$ cat src/rtl/pixel_fifo_writer_pkg.sv
// Shared constants and FSM encoding for the pixel fetch path and the VGA timing block.
package pixel_fifo_writer_pkg;

    // Default frame geometry and pixel width
    localparam int H_ACTIVE_DEF = 640;
    localparam int V_ACTIVE_DEF = 480;
    localparam int DW_DEF       = 24;

    // Linear pixel address width; covers 640*480 = 307200 locations
    localparam int ADDR_W = 19;

    // Fetch FSM encoding: one memory read outstanding at most
    typedef enum logic [1:0] {
        IDLE  = 2'd0,
        REQ   = 2'd1,
        WAIT  = 2'd2,
        WRITE = 2'd3
    } state_t;

endpackage

$ cat src/rtl/pixel_fifo_writer_raster.sv
// Raster position tracker: column, row and linear address, with end-of-frame flag.
// The linear address is kept as its own incrementing counter so no row*H_ACTIVE
// multiply is needed.
module raster_counter
    import pixel_fifo_writer_pkg::*;
#(
    parameter int H_ACTIVE = H_ACTIVE_DEF,
    parameter int V_ACTIVE = V_ACTIVE_DEF
) (
    input  logic              clk,
    input  logic              rst,
    input  logic              advance,
    output logic [ADDR_W-1:0] addr,
    output logic              frame_end
);

    localparam int COL_W = (H_ACTIVE > 1) ? $clog2(H_ACTIVE) : 1;
    localparam int ROW_W = (V_ACTIVE > 1) ? $clog2(V_ACTIVE) : 1;
    localparam logic [COL_W-1:0] COL_LAST = COL_W'(H_ACTIVE - 1);
    localparam logic [ROW_W-1:0] ROW_LAST = ROW_W'(V_ACTIVE - 1);

    logic [COL_W-1:0] col;
    logic [ROW_W-1:0] row;
    logic             col_last;
    logic             row_last;

    assign col_last  = (col == COL_LAST);
    assign row_last  = (row == ROW_LAST);
    assign frame_end = col_last && row_last;

    // Step one pixel in raster order per accepted FIFO write; wrap everything at frame end
    always_ff @(posedge clk or posedge rst) begin
        if (rst) begin
            col  <= '0;
            row  <= '0;
            addr <= '0;
        end else if (advance) begin
            if (col_last) begin
                col <= '0;
                row <= row_last ? '0 : row + ROW_W'(1);
            end else begin
                col <= col + COL_W'(1);
            end
            addr <= frame_end ? '0 : addr + ADDR_W'(1);
        end
    end

endmodule

$ cat src/rtl/pixel_fifo_writer.sv
// Fetches a frame of pixels from memory in raster order, one read at a time,
// and pushes each pixel into the display FIFO, honouring FIFO back-pressure.
module pixel_fifo_writer
    import pixel_fifo_writer_pkg::*;
#(
    parameter int H_ACTIVE = H_ACTIVE_DEF,
    parameter int V_ACTIVE = V_ACTIVE_DEF,
    parameter int DW       = DW_DEF
) (
    input  logic              clk,
    input  logic              rst,
    input  logic              enable,
    output logic [ADDR_W-1:0] mem_addr,
    output logic              mem_rd,
    input  logic [DW-1:0]     mem_rdata,
    input  logic              mem_rvalid,
    output logic [DW-1:0]     fifo_wdata,
    output logic              wr_fifo,
    input  logic              fifo_full,
    output logic              frame_done,
    output logic              busy
);

    state_t state;
    logic   frame_end;

    // Strobes are decoded from the state register so a full FIFO blocks them in the
    // same cycle; this keeps the minimum pixel cadence at three cycles.
    assign mem_rd     = (state == REQ)   && !fifo_full;
    assign wr_fifo    = (state == WRITE) && !fifo_full;
    assign frame_done = wr_fifo && frame_end;
    assign busy       = (state != IDLE);

    raster_counter #(
        .H_ACTIVE (H_ACTIVE),
        .V_ACTIVE (V_ACTIVE)
    ) u_raster (
        .clk       (clk),
        .rst       (rst),
        .advance   (wr_fifo),
        .addr      (mem_addr),
        .frame_end (frame_end)
    );

    // Fetch sequencer: request, wait for data, write to FIFO; enable is only sampled
    // at frame boundaries so a started frame always completes.
    always_ff @(posedge clk or posedge rst) begin
        if (rst) begin
            state      <= IDLE;
            fifo_wdata <= '0;
        end else begin
            case (state)
                IDLE: begin
                    if (enable) state <= REQ;
                end
                REQ: begin
                    if (!fifo_full) state <= WAIT;
                end
                WAIT: begin
                    if (mem_rvalid) begin
                        fifo_wdata <= mem_rdata;
                        state      <= WRITE;
                    end
                end
                WRITE: begin
                    if (!fifo_full) begin
                        if (frame_end && !enable) state <= IDLE;
                        else                      state <= REQ;
                    end
                end
                default: state <= IDLE;
            endcase
        end
    end

endmodule

$ cat config.mk
export PLATFORM = ihp-sg13g2
export DESIGN_NAME = pixel_fifo_writer
export DESIGN_NICKNAME = d
export VERILOG_FILES = /design/src/rtl/pixel_fifo_writer_pkg.sv /design/src/rtl/pixel_fifo_writer_raster.sv /design/src/rtl/pixel_fifo_writer.sv
export SDC_FILE = /design/constraint.sdc
export NUM_CORES = 1
export LEC_CHECK = 0
export ABC_CLOCK_PERIOD_IN_PS = 1500
export BUFFER_PORTS_ARGS = -buffer_cell sg13g2_buf_2
export CAP_MARGIN = 20
export CELL_PAD_IN_SITES_DETAIL_PLACEMENT = 1
export CELL_PAD_IN_SITES_GLOBAL_PLACEMENT = 1
export CORE_ASPECT_RATIO = 1.5
export CORE_UTILIZATION = 43
export CTS_CLUSTER_DIAMETER = 80
export CTS_CLUSTER_SIZE = 6
export DETAILED_ROUTE_END_ITERATION = 10
export GPL_ROUTABILITY_DRIVEN = 0
export GPL_TIMING_DRIVEN = 0
export PLACE_DENSITY = 0.81
export REMOVE_ABC_BUFFERS = 1
export SYNTH_ARGS = -nofsm -noshare
export SYNTH_HDL_FRONTEND = slang
export SYNTH_SLANG_ARGS = --single-unit
export TNS_END_PERCENT = 50
$ cat constraint.sdc
create_clock -name clk -period 1.5 [get_ports clk]
set_input_delay 0.075 -clock clk [delete_from_list [all_inputs] [get_ports clk]]
set_output_delay 0.075 -clock clk [all_outputs]
set_load 0.1 [all_outputs]
== Yosys cells after proc, flatten, opt, wreduce, memory -nomap -nowiden ==
Index checks and enable logic that the tools add are counted.

* Register bits: 64
* Latch bits: 0
* Memory bits (writable): 0
* Bits in read-only memories: 0
* Input bits: 29
* Output and inout port bits: 47
* Word-level logic and storage cells: 38
* Memories kept: 0

* Add/sub/neg operators: 3
* Multiply operators: 0
* Divide/modulo/power cells: 0
* Magnitude comparators: 0
* Equality and inequality tests: 9
* Shift operators: 0
* Muxes and demuxes: 9
* Bitwise operators: 0
* Reductions and logical operators: 12

{| class="wikitable"
|+ Operator list
! operator !! count
|-
| adder 19 x 1 -> 19 bit, second input constant || 1
|-
| 2-to-1 mux 19 bit || 1
|-
| adder 10 x 1 -> 10 bit, second input constant || 1
|-
| equality test 10 bit, second input constant || 1
|-
| 2-to-1 mux 10 bit || 1
|-
| adder 9 x 1 -> 9 bit, second input constant || 1
|-
| equality test 9 bit, second input constant || 1
|-
| 2-to-1 mux 9 bit || 1
|-
| 2-to-1 mux 2 bit || 4
|-
| inequality test 2 bit, second input constant || 4
|-
| case mux 2 bit (4 select lines) || 1
|-
| logical AND 1 bit || 5
|-
| equality test 2 bit, second input constant || 2
|-
| AND reduction 2 bit || 2
|-
| AND reduction 4 bit || 1
|-
| equality test 2 x 1 -> 1 bit, second input constant || 1
|-
| logical NOT 1 bit || 2
|-
| logical NOT 2 bit || 1
|-
| nonzero test 2 bit || 1
|-
| 2-to-1 mux 1 bit || 1
|}

== Logic depth before layout (Yosys ltp) ==
Gate-level depths: netlist (run 1).

* Word-level depth: 6
* Mapped depth: 7
* Gate-level depth less buffers: 5

== Modules after synthesis ==
A second synthesis (run 1) with hierarchy kept.

* Cell total of the unflattened synthesis: 274
* Area, all modules: 5,526.6 um^2

{| class="wikitable"
|+ By module, submodules not included
! module !! instances !! cells an instance !! area an instance (um^2) !! sequential area each (um^2)
|-
| raster_counter || 1 || 207 || 3,625.1 || 1,861.6
|-
| pixel_fifo_writer || 1 || 67 || 1,901.5 || 1,273.7
|}

== Worst setup path after synthesis (run 1) ==
Ideal clock, no wire load.

* Path type: register -> register
* From: register u_raster.addr[6]
* To: register u_raster.addr[16]
* Setup time: 124 ps
* Data arrival time: 1,370 ps
* Data required time: 1,376 ps
* Slack: 6 ps
* Stages on the path, launching flop included: 7
* Buffers on the path: 1
* Clock period less this slack: 1,494 ps
* Cells stage by stage: dfrbpq_1 -> and4_1 -> and4_1 -> buf_1 -> nand4_1 -> xor2_1 -> nor2_1

* Longest elaborated chain between the ends: 2

{| class="wikitable"
|+ RTL lines
! element !! line !! source
|-
| start: declaration || pixel_fifo_writer_raster.sv:13 || <nowiki>output logic [ADDR_W-1:0] addr,</nowiki>
|-
| start signal: assignment || pixel_fifo_writer_raster.sv:44 || <nowiki>addr <= frame_end ? '0 : addr + ADDR_W'(1);</nowiki>
|-
| adder 19 x 1 -> 19 bit || pixel_fifo_writer_raster.sv:44 ||
|-
| 2-to-1 mux 19 bit || pixel_fifo_writer_raster.sv:44 ||
|}

Every way passes these cells.
A chain may end at the register's enable or synchronous reset.

== Worst setup path after layout (run 1) ==
* From: register u_raster.col[1]
* To: output frame_done

* Longest elaborated chain between the ends: 3

{| class="wikitable"
|+ RTL lines
! element !! line !! source
|-
| start: declaration || pixel_fifo_writer_raster.sv:22 || <nowiki>logic [COL_W-1:0] col;</nowiki>
|-
| start signal: assignment || pixel_fifo_writer_raster.sv:42 || <nowiki>col <= col + COL_W'(1);</nowiki>
|-
| equality test 10 bit || pixel_fifo_writer_raster.sv:27 || <nowiki>assign col_last = (col == COL_LAST);</nowiki>
|-
| logical AND 1 bit || pixel_fifo_writer_raster.sv:29 || <nowiki>assign frame_end = col_last && row_last;</nowiki>
|-
| logical AND 1 bit || pixel_fifo_writer.sv:31 || <nowiki>assign frame_done = wr_fifo && frame_end;</nowiki>
|-
| end: declaration || pixel_fifo_writer.sv:20 || <nowiki>output logic frame_done,</nowiki>
|}

Every way passes these cells.

==> results of run 1 <==
logic make-up after synthesis:
kind of cell | after synthesis
compound gates | 16
xor+xnor | 31
buf+inv | 14
flops | 64
mux | 24
simple gates | 87
how the worst max path moves through the flow:
stage                        endpoint  slack [ns]  depth (start not counted)
finish                     frame_done        0.08                          6
global route               frame_done       -0.01                          6
global placement    u_raster.addr[11]       -0.37                          2
CTS                        frame_done       0.002                          6
detailed placement         frame_done       -0.03                          6
floorplan            u_raster.addr[1]      -0.003                          5
metrics by stage:
step	utilization [%]	instance area, um^2	hold WS (ns)	setup TNS, ns
floorplan	-	5020	0.204	-0.00510
global placement	50.2	5700	0.265	-32.14
detailed placement	51.6	5850	0.267	-0.121
CTS	59.3	6730	0.0406	0
global route	59.9	6800	0.0470	-0.0128
finish	59.9	6800	0.0539	0
metal layers:
metal / vias up / part of all wire, % / GRT usage, %
Metal1: 1154 / - / -
Metal2: 1055 / 62 / 23.2
Metal3: 30 / 36 / 9.75
Metal4: 0 / 2.0 / 0.204
Metal5: - / 0 / 0
power groups by stage:
stage	sequential (mW)	combinational [mW]	clock [mW]
global placement	3.15	2.21	0
finish	3.17	2.30	1.26
detailed placement	3.16	2.22	0
floorplan	4.40	0.506	0
global route	3.21	2.38	1.35
CTS	3.15	2.28	1.28
Yosys cell counts (all sizes together) (5+ instances only):
| library cell | n | area [um^2] |
|---|---|---|
| nand2b | 5 | 45.4 |
| inv | 7 | 38.1 |
| buf | 7 | 78.0 |
| nor3 | 6 | 68.9 |
| nand2 | 14 | 102 |
| xnor2 | 16 | 232 |
| nor2 | 23 | 174 |
| dfrbpq | 64 | 3140 |
| nand4 | 9 | 98.0 |
| o21ai | 11 | 99.8 |
| mux2 | 24 | 435 |
| and2 | 5 | 45.4 |
| nand3 | 15 | 136 |
| xor2 | 15 | 218 |
worst register-to-register path, delay by kind of cell, from the launching register on:
kind / cells / stage delay [ns]
AND/OR/NAND/NOR: 4 / 0.68
XOR/XNOR: 1 / 0.13
flip-flops: 1 / 0.22
buffers and inverters: 2 / 0.22
registers in the layout, indices dropped and copies added (netlist names):
signal and cells:
fifo_wdata 24, u_raster.addr 19, u_raster.col 10, u_raster.row 9
state 2
cells in the final DEF (no fill, tap or decap), types with 4 or more instances in the layout:
| master | n |
|---|---|
| and2_1 | 4 |
| buf_1 | 27 |
| buf_2 | 76 |
| buf_8 | 18 |
| dfrbpq_1 | 63 |
| dlygate4sd3_1 | 27 |
| inv_1 | 7 |
| mux2_1 | 24 |
| nand2_1 | 14 |
| nand2b_1 | 5 |
| nand3_1 | 15 |
| nand4_1 | 9 |
| nor2_1 | 21 |
| o21ai_1 | 11 |
| xnor2_1 | 16 |
| xor2_1 | 15 |
layout make-up:
cell class / instances / area [um^2] / share of cell area [%]
Multi-Input combinational cell: 158 / 1860 / 27.3
Sequential cell: 64 / 3140 / 46.2
Timing Repair Buffer: 132 / 1370 / 20.2
Clock buffer: 17 / 392 / 5.77
Inverter: 7 / 38.1 / 0.561
what timing repair did:
action	4_1_cts	5_1_grt
hold buffers	27	0
setup endpoints to repair	5	15
resized for setup	7	4
setup buffers	2	7
pin swaps	2	6
endpoints found under the hold margin	26	0
==> impl_metrics.csv, run 1 <==
group,metric,value,unit
status,status,"complete, but fails checks",
status,violations,"fanout limit",
sta,fanout_violations,1,
worst_hold_path,hp-class,"in2reg",
die,row_count,34,
critical_path,rr_endpoint,"u_raster.row[3]",
route,wirelength_metal2,7240,um
synth,ys_seq_elements,64,
clock_network,clkSinkCount,64,
power,p_switching,2.42,mW
die,io_pins,76,
sta,relSlewSlack,89.6,%
route,firstDrtPassIters,4,
synth,syn_area,0.00510,mm^2
place,dpl.cell_count,325,
critical_path,arrival,1.35,ns
die,start_util,44.9,%
clock_network,clock-root-buffer,"buf_4",
worst_hold_path,hold_depth,4,
worst_hold_path,min_from,"mem_rvalid",
route,wl,11600,um
synth,synth-simple-area-share,15.8,%
grt,grt_pass1_wl,17500,um
sta,fin_ws,0.0791,ns
route,postRouteAntennaNets,0,
place,post-place-ws,-0.0345,ns
clock_network,cts.reportedPaths.clkPinSlew,0.03,ns
critical_path,critPathTopFamily,"simple AND/OR/NAND/NOR gates",
worst_hold_path,whs_endpoint,"state[0]",
sta,fin_crit_sh,94.7,%
die,die_w,124,um
synth,yosys_warnings,1,
route,wire_per_inst,30.7,um
grt,first_global_vias,2398,
critical_path,crit_top_cell,"buf_8",
grt,grt-ovfl-total,0,
power,p_total,6.73,mW
sta,clock_skew,0.00598,ns
critical_path,required,1.42,ns
clock_network,clock_latency,0.33,ns
synth,avgSynthCellArea,21.6,um^2
place,port_buffers,75,
sta,worst_pin_slew,0.261,ns
layout,final_cells,378,
grt,grt_usage,7.84,%
power,peakVddDrop,0.00534,V
power,power.density,990,mW/mm^2
layout,drive_gt1_share,27.2,%
route,vias_per_cell,5.92,
clock_network,cts_htree_levels,4,
clock_network,tritoncts,"built",
critical_path,cpPeakStageDelay,0.22,ns
synth,synth_compound_area_share,3.03,%
synth,ys.flop_type,"dfrbpq_1",
sta,hold_violations,0,
route,wl_metal4,230,um
grt,antenna_found_initial,0,
critical_path,timing.critical_path.buf_inv,2,
layout,nets,409,
critical_path,rr_worst_depth,7,
sta,setup_viol,0,
critical_path,slowest_stage,"dfrbpq_1",
critical_path,crit_start,"u_raster.col[1]",
power,pwr-share-seq,47.1,%
sta,maxSlewViolCount,0,
flow_run,maxCapViolCount,0,
die,coreArea,0.0114,mm^2
critical_path,r2r_slack,0.11,ns
die,die_y,168,um
route,vias,2239,
route,wl_metal3,4120,um
synth,synth_comb_area_leader,"simple AND/OR/NAND/NOR gates",
synth,muxShareOfSynthArea,8.54,%
power,internal_power,4.31,mW
route,drc,0,
clock_network,numCtsBuffers,17,
synth,seq_area_frac_synth,61.5,%
critical_path,path_class,"reg2out",
die,num_tap_cells,0,
critical_path,crit_chain,"nand4_1 -> nor3_2 -> nand3_1 -> nor2_2 -> buf_8 -> buf_8",
power,clkPwrFrac,18.8,%
synth,synth_xor_area_share,8.83,%
power,total_leakage_power,303,nW
grt,grt_max_degree,17,
sta,layout_min_cycle_time,1.42,ns
critical_path,worstReg2RegStart,"u_raster.col[1]",
critical_path,critPathLaunchType,"flip-flop",
die,die_area,0.0209,mm^2
place,dpl.hpwl,7550,um
route,drtIter0Drc,114,
clock_network,ctsLongestPathBuffers,2,
layout,fill_cells,680,
synth,synthCells,236,
critical_path,cp-end-kind,"output port",
synth,synth_cell_types,26,
layout,antenna_cells,0,
critical_path,crit_fanout,8,
layout,area_growth,33.4,%
power,comb_power_share,34.2,%
sta,fmax,0.704,GHz
power,p_sw_share,36.0,%
No activity file was read; power rests on OpenSTA's default activity.
==> run 2, diff against run 1 <==
Settings changed: ABC_AREA from default to 1.
==> run 2 against run 1 <==
The run still ends with fanout limit unresolved. Hold slack improved by 0.046 ns. Clock power barely moved. Die area rose by 2.5%. Largest cell class unchanged. Highest routed layer unchanged.
==> impl_metrics.csv, run 2 <==
group,metric,value,unit
status,status,"complete, but fails checks",
status,violations,"fanout limit",
synth,syn_area,0.00527,mm^2
critical_path,rr_worst_depth,6,
clock_network,cts_htree_levels,4,
route,postRouteAntennaNets,0,
synth,ys_top_cells_by_area,"dfrbpq_1, mux2_1, nor2_1, nand2_1, nor3_2",
layout,regMostFlops,"fifo_wdata",
die,row_count,35,
route,drc,0,
grt,grt_pass1_wl,17700,um
layout,layout_commonest_cell,"buf_2",
synth,yosys.area.top_type,"dfrbpq_1",
die,start_util,44.4,%
route,vias_per_cell,5.78,
grt,use_metal3,9.10,%
sta,setup_viol,0,
layout,antenna_cells,0,
sta,fin_crit_sh,96.3,%
die,coreArea,0.0119,mm^2
grt,antenna_found_initial,0,
worst_hold_path,whs_endpoint,"fifo_wdata[20]",
die,die_w,125,um
worst_hold_path,hold_depth,3,
power,power.density,975,mW/mm^2
place,port_buffers,75,
grt,metal4_usage,0.135,%
layout,drive_gt1_share,30.8,%
grt,grt_max_degree,17,
synth,synth_top_area_share,59.5,%
synth,seq_area_frac_synth,59.5,%
grt,grt.metal2_usage,24.2,%
power,peakVddDrop,0.00832,V
power,clkPwrFrac,18.5,%
synth,ys.flop_type,"dfrbpq_1",
power,internal_power,4.36,mW
critical_path,worstReg2RegStart,"state[1]",
power,total_leakage_power,311,nW
route,firstDrtPassIters,4,
synth,synth_cell_types,26,
synth,ys_top_cells_by_count,"dfrbpq_1, nor2_1, nand2_1",
critical_path,crit_start,"u_raster.row[2]",
sta,hold_violations,0,
route,vias,2398,
power,p_switching,2.50,mW
critical_path,arrival,1.37,ns
critical_path,crit_chain,"nand4_1 -> inv_1 -> nand4_1 -> nor2_2 -> buf_8 -> buf_16 -> buf_16",
die,num_tap_cells,0,
power,p_total,6.87,mW
critical_path,required,1.42,ns
route,wl,12100,um
clock_network,numCtsBuffers,17,
power,pwr-share-seq,46.2,%
grt,first_global_vias,2497,
clock_network,tritoncts,"built",
worst_hold_path,min_from,"mem_rvalid",
layout,largest_register_ffs,24,
route,drtIter0Drc,168,
synth,yosys_warnings,1,
synth,synth_most_common_cell,"dfrbpq_1",
sta,layout_min_cycle_time,1.44,ns
layout,mostFrequentLayoutCells,"buf_2, dfrbpq_1, nor2_1",
critical_path,r2r_slack,0.16,ns
route,wl_metal4,300,um
clock_network,cts.reportedPaths.clkPinSlew,0.03,ns
sta,relSlewSlack,88.3,%
sta,worst_pin_slew,0.294,ns
critical_path,cpPeakStageDelay,0.20,ns
route,wirelength_metal2,7850,um
critical_path,path_class,"reg2out",
clock_network,clkSinkCount,64,
critical_path,critPathLaunchType,"flip-flop",
synth,ys_seq_elements,64,
synth,synthCells,273,
die,io_pins,76,
grt,grt_usage,7.85,%
grt,grt-ovfl-total,0,
critical_path,crit_fanout,8,
sta,fmax,0.692,GHz
sta,fanout_violations,1,
power,comb_power_share,35.3,%
clock_network,clock-root-buffer,"buf_4",
layout,post-route-util,59.3,%
layout,nets,446,
route,wl_metal3,3910,um
layout,largest_registers,"fifo_wdata x24, u_raster.addr x19, u_raster.col x10",
critical_path,rr_endpoint,"fifo_wdata[5]",
critical_path,slowest_stage,"dfrbpq_2",
sta,clock_skew,0.00620,ns
critical_path,cp-end-kind,"output port",
place,dpl-instance-area,0.00603,mm^2
place,dpl.hpwl,7790,um
layout,final_area,0.00704,mm^2
die,die_area,0.0214,mm^2
synth,avgSynthCellArea,19.3,um^2
flow_run,maxCapViolCount,0,
clock_network,clock_latency,0.34,ns
die,die_y,171,um
sta,maxSlewViolCount,0,
worst_hold_path,hp-class,"in2reg",
power,p_sw_share,36.5,%
route,wire_per_inst,29.1,um
grt,busiest_layer,"Metal2",
layout,area_growth,33.7,%
clock_network,ctsLongestPathBuffers,2,
-- run 2: cells by family after synthesis --
logic type / Yosys count / synth area share, %
AO/OA/AOI/OAI: 9 / 1.58
XOR/XNOR: 12 / 3.31
buffers and inverters: 31 / 3.96
flip-flops: 64 / 59.5
multiplexers: 24 / 8.27
AND/OR/NAND/NOR: 133 / 23.4
-- run 2: worst max-delay path, delay by kind of cell (launching register included) --
family / cells / cell delay (ns)
and+or+nand+nor: 3 / 0.48
DFF: 1 / 0.20
buffers and inverters: 4 / 0.35
-- run 2: what timing repair did --
item / CTS / global route
pin swaps: 5 / 3
setup buffers: 6 / 4
hold buffers: 27 / 0
endpoints found under the setup margin: 8 / 2
hold endpoints to repair: 26 / 0
resized for setup: 10 / 7
-- run 2: worst max path at each step --
| stage | to | depth (start not counted) |
|---|---|---|
| finish | frame_done | 7 |
| global route | frame_done | 7 |
| CTS | frame_done | 7 |
| detailed placement | frame_done | 7 |
| global placement | u_raster.addr[8] | 2 |
| floorplan | u_raster.row[6] | 9 |
-- run 2: metrics by stage --
stage	TNS [ns]	std cells	setup slack, ns	hold WS (ns)
after floorplan	-9.58	270	-0.581	0.206
after global placement	-23.42	345	-0.377	0.267
after detailed placement	-0.903	361	-0.264	0.271
after CTS	0	411	0.0466	0.0975
after global routing	-0.0533	415	-0.0533	0.0990
final	0	415	0.0553	0.0998
-- run 2: area by class of cell --
| cell class | instances | area, um^2 |
|---|---|---|
| multi-input cells | 178 | 1930 |
| fillers | 757 | 4840 |
| repair buffers | 128 | 1400 |
| flip-flops and latches | 64 | 3140 |
| clock buffers | 17 | 392 |
| inverters | 28 | 171 |
-- run 2: power groups by stage --
stage | logic (mW) | registers [mW] | clock network, mW
final | 2.42 | 3.17 | 1.27
after global placement | 2.33 | 3.16 | 0
after detailed placement | 2.35 | 3.18 | 0
after floorplan | 0.567 | 4.46 | 0
after global routing | 2.52 | 3.21 | 1.37
after CTS | 2.42 | 3.16 | 1.28
-- run 2: metal layers --
metal / part of all wire (%) / vias to the layer above
Metal1: - / 1238
Metal2: 65 / 1112
Metal3: 32 / 48
Metal4: 2.5 / 0
Metal5: 0 / -
